==> src/rtl/fft_frame_scheduler_if.sv <==
// Handshake and status bundle between the frame scheduler, the S2P frame buffer and the FFT.
// The scheduler sits on the slave side; whoever drives frames and the FFT sits on the master side.
interface fft_frame_scheduler_if #(
  parameter int unsigned NUM_FRAMES = 64
);
  localparam int unsigned FCW = $clog2(NUM_FRAMES + 1);

  logic           enable;
  logic           s2p_valid;
  logic           fft_ready;
  logic           fft_done;
  logic           capture_en;
  logic           fft_start;
  logic           busy;
  logic [FCW-1:0] frame_cnt;
  logic [7:0]     drop_cnt;
  logic           overrun;
  logic           timeout_err;
  logic           all_done;

  modport master (
    output enable, s2p_valid, fft_ready, fft_done,
    input  capture_en, fft_start, busy, frame_cnt, drop_cnt, overrun, timeout_err, all_done
  );

  modport slave (
    input  enable, s2p_valid, fft_ready, fft_done,
    output capture_en, fft_start, busy, frame_cnt, drop_cnt, overrun, timeout_err, all_done
  );
endinterface

==> src/rtl/fft_frame_scheduler.sv <==
// Frame scheduler: captures one buffered frame at a time, hands it to the FFT, waits for
// completion, and tracks completed/dropped frames plus a watchdog on the FFT.
module fft_frame_scheduler #(
  parameter int unsigned NUM_FRAMES = 64,
  parameter int unsigned TIMEOUT    = 255
) (
  input logic                  clk,
  input logic                  rst,
  fft_frame_scheduler_if.slave bus
);
  localparam int unsigned FCW = $clog2(NUM_FRAMES + 1);
  localparam int unsigned WDW = $clog2(TIMEOUT + 1);

  typedef enum logic [2:0] {
    StIdle,
    StWaitFrame,
    StStart,
    StWaitDone,
    StFinish
  } state_e;

  state_e         state_q, state_d;
  logic [WDW-1:0] wd_q;
  logic [FCW-1:0] frame_inc;
  logic           wd_expired;
  logic           in_flight;

  assign frame_inc  = bus.frame_cnt + 1'b1;
  assign wd_expired = (wd_q == WDW'(TIMEOUT));
  assign in_flight  = (state_q == StStart) || (state_q == StWaitDone);

  always_comb begin
    state_d = state_q;
    unique case (state_q)
      StIdle: begin
        if (bus.enable) state_d = StWaitFrame;
      end
      StWaitFrame: begin
        // A frame arriving together with enable falling is still taken.
        if (bus.s2p_valid)   state_d = StStart;
        else if (!bus.enable) state_d = StIdle;
      end
      StStart: begin
        // fft_start is always high here, so fft_ready alone marks the transfer.
        if (bus.fft_ready) state_d = StWaitDone;
      end
      StWaitDone: begin
        if (bus.fft_done) begin
          if (frame_inc == FCW'(NUM_FRAMES)) state_d = StFinish;
          else if (bus.enable)               state_d = StWaitFrame;
          else                               state_d = StIdle;
        end else if (wd_expired) begin
          state_d = StFinish;
        end
      end
      StFinish: begin
        if (!bus.enable) state_d = StIdle;
      end
      default: state_d = StIdle;
    endcase
  end

  always_ff @(posedge clk) begin
    if (rst) begin
      state_q         <= StIdle;
      wd_q            <= '0;
      bus.capture_en  <= 1'b0;
      bus.fft_start   <= 1'b0;
      bus.busy        <= 1'b0;
      bus.all_done    <= 1'b0;
      bus.frame_cnt   <= '0;
      bus.drop_cnt    <= '0;
      bus.overrun     <= 1'b0;
      bus.timeout_err <= 1'b0;
    end else begin
      state_q        <= state_d;
      bus.capture_en <= (state_q == StWaitFrame) && bus.s2p_valid;
      bus.fft_start  <= (state_d == StStart);
      bus.busy       <= (state_d == StStart) || (state_d == StWaitDone);
      bus.all_done   <= (state_d == StFinish);
      wd_q           <= (state_q == StWaitDone) ? wd_q + 1'b1 : '0;

      if ((state_q == StIdle) && bus.enable) begin
        bus.frame_cnt   <= '0;
        bus.drop_cnt    <= '0;
        bus.overrun     <= 1'b0;
        bus.timeout_err <= 1'b0;
      end

      // No queueing: a frame arriving while one is in flight is lost.
      if (in_flight && bus.s2p_valid) begin
        bus.overrun <= 1'b1;
        if (bus.drop_cnt != 8'hff) bus.drop_cnt <= bus.drop_cnt + 8'd1;
      end

      if (state_q == StWaitDone) begin
        if (bus.fft_done)    bus.frame_cnt   <= frame_inc;
        else if (wd_expired) bus.timeout_err <= 1'b1;
      end
    end
  end
endmodule

==> src/flat_wrapper.sv <==
// flat-port wrapper written by rule: the top's interface ports become plain ports
module fft_frame_scheduler_flat 
#(
  parameter int unsigned NUM_FRAMES = 64,
  parameter int unsigned TIMEOUT    = 255
)
  (clk, rst, bus_enable, bus_s2p_valid, bus_fft_ready, bus_fft_done, bus_capture_en, bus_fft_start, bus_busy, bus_frame_cnt, bus_drop_cnt, bus_overrun, bus_timeout_err, bus_all_done);
  fft_frame_scheduler_if #(.NUM_FRAMES(NUM_FRAMES)) bus_i ();
  input logic clk;
  input logic rst;
  input wire logic [$bits(bus_i.enable)-1:0] bus_enable;
  input wire logic [$bits(bus_i.s2p_valid)-1:0] bus_s2p_valid;
  input wire logic [$bits(bus_i.fft_ready)-1:0] bus_fft_ready;
  input wire logic [$bits(bus_i.fft_done)-1:0] bus_fft_done;
  output wire logic [$bits(bus_i.capture_en)-1:0] bus_capture_en;
  output wire logic [$bits(bus_i.fft_start)-1:0] bus_fft_start;
  output wire logic [$bits(bus_i.busy)-1:0] bus_busy;
  output wire logic [$bits(bus_i.frame_cnt)-1:0] bus_frame_cnt;
  output wire logic [$bits(bus_i.drop_cnt)-1:0] bus_drop_cnt;
  output wire logic [$bits(bus_i.overrun)-1:0] bus_overrun;
  output wire logic [$bits(bus_i.timeout_err)-1:0] bus_timeout_err;
  output wire logic [$bits(bus_i.all_done)-1:0] bus_all_done;
  assign bus_i.enable = bus_enable;
  assign bus_i.s2p_valid = bus_s2p_valid;
  assign bus_i.fft_ready = bus_fft_ready;
  assign bus_i.fft_done = bus_fft_done;
  assign bus_capture_en = bus_i.capture_en;
  assign bus_fft_start = bus_i.fft_start;
  assign bus_busy = bus_i.busy;
  assign bus_frame_cnt = bus_i.frame_cnt;
  assign bus_drop_cnt = bus_i.drop_cnt;
  assign bus_overrun = bus_i.overrun;
  assign bus_timeout_err = bus_i.timeout_err;
  assign bus_all_done = bus_i.all_done;
  fft_frame_scheduler #(.NUM_FRAMES(NUM_FRAMES), .TIMEOUT(TIMEOUT)) u_core (.clk(clk), .rst(rst), .bus(bus_i));
endmodule
==> config.mk <==
export PLATFORM = ihp-sg13g2
export DESIGN_NAME = fft_frame_scheduler_flat
export DESIGN_NICKNAME = d
export VERILOG_FILES = /design/src/rtl/fft_frame_scheduler_if.sv /design/src/rtl/fft_frame_scheduler.sv /design/src/flat_wrapper.sv
export SDC_FILE = /design/constraint.sdc
export NUM_CORES = 1
export LEC_CHECK = 0
export BUFFER_PORTS_ARGS = -buffer_cell sg13g2_buf_2
export CORE_MARGIN = 25
export CORE_UTILIZATION = 25
export CTS_BUF_LIST = sg13g2_buf_16
export CTS_CLUSTER_DIAMETER = 30
export DETAILED_ROUTE_END_ITERATION = 10
export PLACE_DENSITY_LB_ADDON = 0.1
export RECOVER_POWER = 50
export SETUP_SLACK_MARGIN = 0.05
export SYNTH_ARGS = -nofsm -noshare
export SYNTH_HDL_FRONTEND = slang
export SYNTH_SLANG_ARGS = --single-unit
==> constraint.sdc <==
create_clock -name clk -period 1.5 [get_ports clk]
set_input_delay 0.225 -clock clk [delete_from_list [all_inputs] [get_ports clk]]
set_output_delay 0.225 -clock clk [all_outputs]
set_load 0.01 [all_outputs]
After elaboration in Yosys (flattened, before gate mapping)
Index checks and enable logic that the tools add are counted.
W data, S select, Z words.

cells by class
  reductions and logical operators = 8
  bitwise gates (word level) = 1
  eq/ne operators = 10
  muxes and demuxes = 21
  add/subtract/negate cells = 3

operators with widths
  cell                   number
  $mux W8                3
  $mux W3                7
  $mux W7                3
  $add A8 B1 Y8 const B  2
  $pmux W3 S5            1
  $eq A3 B2 Y1 const B   4
  $eq A8 B8 Y1 const B   1
  $ne A8 B8 Y1 const B   1
  $add A7 B1 Y7 const B  1
  $eq A7 B7 Y1 const B   1
  $mux W1                7
  $eq A3 B3 Y1 const B   2
  $eq A3 B1 Y1 const B   1
  $logic_and A1 B1 Y1    3
  $logic_not A3 Y1       1
  $logic_or A1 B1 Y1     2
  $reduce_bool A2 Y1     1
  $reduce_or A2 Y1       1
  $not A1 Y1             1

word-level totals
  input port bits = 6
  register bits = 32
  output and inout port bits = 21
  logic and storage cells = 53

Logic depth before layout (Yosys ltp)
  depth in word-level cells = 7
  mapped depth = 6

Worst setup path after synthesis
OpenSTA, ideal clock, no wires.

  path kind = flip-flop to flip-flop
  start = reg u_core.state_q[1]
  end = reg, netlist name u_core.bus.frame_cnt[5]
  cell stages (with the launch flop) = 7
  arrival = 0.850 ns
  period minus slack after synthesis = 0.972 ns
  setup slack = 0.528 ns
  setup time = 0.122 ns
  cell sequence = dfrbpq_1 > buf_8 > nand3b_1 > buf_4 > nor4_2 > mux2_1 > nor2_1

on the way
  cells in the longest elaborated chain, start to end = 5
  elaborated cells on any way between the ends = 6
  classes of those cells = eq/ne: 1; mux: 3; reduce/logical: 2

RTL lines
  item                      RTL line                   text
  start: declaration        fft_frame_scheduler.sv:22  state_e state_q, state_d;
  start signal: assignment  fft_frame_scheduler.sv:65  state_q <= StIdle;
  start signal: assignment  fft_frame_scheduler.sv:76  state_q <= state_d;
  $logic_not A3 Y1          fft_frame_scheduler.sv:83  if ((state_q == StIdle) && bus.enable) begin
  $logic_and A1 B1 Y1       fft_frame_scheduler.sv:83
  $mux W7                   fft_frame_scheduler.sv:83
  $mux W7                   fft_frame_scheduler.sv:97  if (bus.fft_done) bus.frame_cnt <= frame_inc;
  $mux W7 (*)               fft_frame_scheduler.sv:96  if (state_q == StWaitDone) begin

Mark *: on every way between the ends. The rest lies on a longest branch, timed or not.
A chain may end at the register's enable or synchronous reset.

Worst setup path in the final report
  start = reg u_core.state_q[1]
  end = reg, netlist name u_core.bus.drop_cnt[2]

on the way
  cells in the longest elaborated chain, start to end = 5
  elaborated cells on any way between the ends = 9
  classes of those cells = eq/ne: 2; mux: 3; reduce/logical: 4

RTL lines
  item                 RTL line                   text
  $logic_not A3 Y1     fft_frame_scheduler.sv:83
  $logic_and A1 B1 Y1  fft_frame_scheduler.sv:83
  $mux W8              fft_frame_scheduler.sv:83
  $mux W8              fft_frame_scheduler.sv:93  if (bus.drop_cnt != 8'hff) bus.drop_cnt <= bus.drop_cnt + 8'd1;
  $mux W8 (*)          fft_frame_scheduler.sv:91  if (in_flight && bus.s2p_valid) begin

Marks and branches as above.

==> run summary <==
status -> completed
post-synth top area share -> 49.6%
placer congestion estimate -> 0.462
Top FF cell, synth -> dfrbpq_1
row count -> 28
DR vias -> 1387
minimum clock period -> 1110 ps
CP max FO -> 7
Cell Pwr Density -> 622 mW/mm^2
sequential fraction of the synthesis area -> 49.6%
Clock Sinks -> 30
Initial Util -> 25.9%
n_diodes -> 0
VDD IR max -> 5980 uV
Yosys Warn Count -> 1
hold wc startpoint -> bus_s2p_valid
cell depth of the worst flop-to-flop path -> 4
Final Setup Violations -> 0
max-fanout violation count -> 0
Taps Inserted -> 0
die height -> 159 microns
Hold Buf Count CTS -> 0
final net count -> 257
Arrival @ worst endpoint -> 1140 ps
drc violations -> 0
Area contributors post-synth -> dfrbpq_1 (50%), nor2_1 (7.1%), a21oi_1 (4.6%), xnor2_1 (3.9%), o21ai_1 (3.7%)
clk slew on worst S/H paths -> 20 ps
I/O Pins -> 27
routed len/inst -> 23.5 microns
placed insts -> 240
top cells by count, synth -> dfrbpq_1 (30), nor2_1 (29), a21oi_1 (15), inv_1 (12), o21ai_1 (12)
vias in the first global route -> 1416
CP Launch Point -> u_core.state_q[1]$_SDFF_PP0_
WL final -> 5900 microns
share of cells above drive strength 1 -> 8.37%
MaxCap Viol Count -> 0
Setup Buffers After CTS -> 0
crit share post-route -> 73.8%
Slew Limit Fails -> 0
Clock Path Buffers -> 2
Min-Delay Path Class -> input port to register
pin count of the biggest net entering global routing -> 9
wire length of the first global-routing pass -> 9140 microns
antenna violations before repair -> 0
H-tree Lvls -> 3
setup_tns -> 0 ps
ANT nets after route -> 0
total CTS buffers -> 9
WHS -> 269 ps
cts repair resizes -> 0
Final Hold Viols -> 0
Max Clock Skew -> 1.69 ps
flop2flop setup slack -> 390 ps
Worst Path Required -> 1540 ps
root buffer cell -> buf_16
core box area -> 0.0114 sq mm
cell taking the most area after synthesis -> dfrbpq_1
total gr overflow -> 0
headroom to the max-slew limit -> 87.8%
CTS tree -> done
crit path kind -> register to register
Avg Inst Size Synth -> 16.4 sq um
unrepaired setup endpoints after global routing -> false
final instance area -> 0.00379 sq mm
post-synthesis register bit count -> 30
Critical Path End Type -> register
routed vias/inst -> 5.53
Gate Count Post-Synth -> 181
Worst Hold Path EP -> u_core.bus.capture_en$_SDFF_PP0_
Hold Path Depth -> 2
routed wl Metal3 -> 2760 microns
Netlist Area Pre-Place -> 0.00296 sq mm
Buffers on Ports -> 26
Fill cells -> 780
RR Endpoint -> u_core.bus.drop_cnt[2]$_SDFF_PP0_
Final Non-Filler Cells -> 251
RR Startpoint -> u_core.state_q[1]$_SDFF_PP0_
Area after DPL -> 0.00341 sq mm
Metal4 Wirelength -> 56 microns
TritonRoute pass-1 iters -> 4
worst skew pair latency -> 160 ps
die area -> 0.0252 sq mm
die span in x -> 159 microns
Yosys cell types -> 31
fmax -> 904 MHz
Pleak -> 489 nW
count leader, synth -> dfrbpq_1
Critical Path Source Type -> register
area grow syn2layout -> 27.9%
Initial DRC Count -> 60
WL Metal2 -> 3080 microns
Total GRT Usage -> 3.32%
Worst Tran Pin Value -> 306 ps
Post-DP HPWL -> 4570 microns
## per-layer routing
metal / global-route usage (%) / vias up / part of all wire (%)
Metal2: 8.00 / 609 / 52
Metal4: 0 / 0 / 0.95
Metal5: 0 / - / 0
Metal3: 5.53 / 16 / 47
Metal1: - / 762 / -
## layout by cell type, fill, tap and decap left out, types with 8 or more instances in the layout
cell and count:
buf_1 28, dfrbpq_1 30, o21ai_1 12, a21oi_1 15, nor2_1 29, nand2_1 10, inv_1 14, buf_16 9
xnor2_1 8, tiehi 30
## per-stage QoR
| step | worst slack (ps) | util, % | total power [mW] |
|---|---|---|---|
| 2_1_floorplan | 528 | - | 1.17 |
| 3_3_place_gp | 371 | 29.8 | 1.20 |
| 3_5_place_dp | 341 | 29.8 | 1.19 |
| 4_1_cts | 373 | 33.5 | 2.38 |
| 5_1_grt | 254 | 33.2 | 2.43 |
| 6_report | 394 | 33.2 | 2.36 |
## final cells by class
| type | count | area [sq um] | area share (%) |
|---|---|---|---|
| clock buffers | 9 | 408 | 10.8 |
| multi-input cells | 134 | 1360 | 35.9 |
| repair buffers | 34 | 258 | 6.79 |
| clock inverters | 2 | 10.9 | 0.287 |
| tie cells | 30 | 218 | 5.74 |
| flip-flops and latches | 30 | 1470 | 38.8 |
| inverters | 12 | 65.3 | 1.72 |
## report_power, final
group | internal [mW] | switching (mW)
Clock | 0.873 | 0.302
Combinational | 0.0263 | 0.0540
Sequential | 1.10 | 0.00703
## kinds of logic after synthesis
group,synth area share (%)
flops,49.6
mux,1.84
other cells,0.245
buf+inv,4.22
compound gates,11.1
xor+xnor,5.39
simple gates,27.7
## sequential cells by signal (all words and copies together) (netlist names)
register                count
u_core.wd_q                 8
u_core.bus.frame_cnt        7
u_core.state_q              3
u_core.bus.capture_en       1
u_core.bus.timeout_err      1
u_core.bus.drop_cnt         8
u_core.bus.fft_start        1
u_core.bus.overrun          1
## how the worst max path moves through the flow
| stage | slack [ps] | end |
|---|---|---|
| 2_1_floorplan | 530 | u_core.bus.frame_cnt[5]$_SDFF_PP0_ |
| 3_3_place_gp | 370 | u_core.bus.drop_cnt[5]$_SDFF_PP0_ |
| 3_5_place_dp | 340 | u_core.bus.drop_cnt[2]$_SDFF_PP0_ |
| 4_1_cts | 370 | u_core.bus.drop_cnt[2]$_SDFF_PP0_ |
| 5_1_grt | 250 | u_core.bus.drop_cnt[2]$_SDFF_PP0_ |
| 6_report | 390 | u_core.bus.drop_cnt[2]$_SDFF_PP0_ |
## worst max-delay path, stage by stage (launching register included)
cell and delay (ps):
dfrbpq_1 240, nand3b_1 310, inv_1 200, nand4_1 160, nand3_1 80
Note: power is estimated with default switching activity, not from simulation.
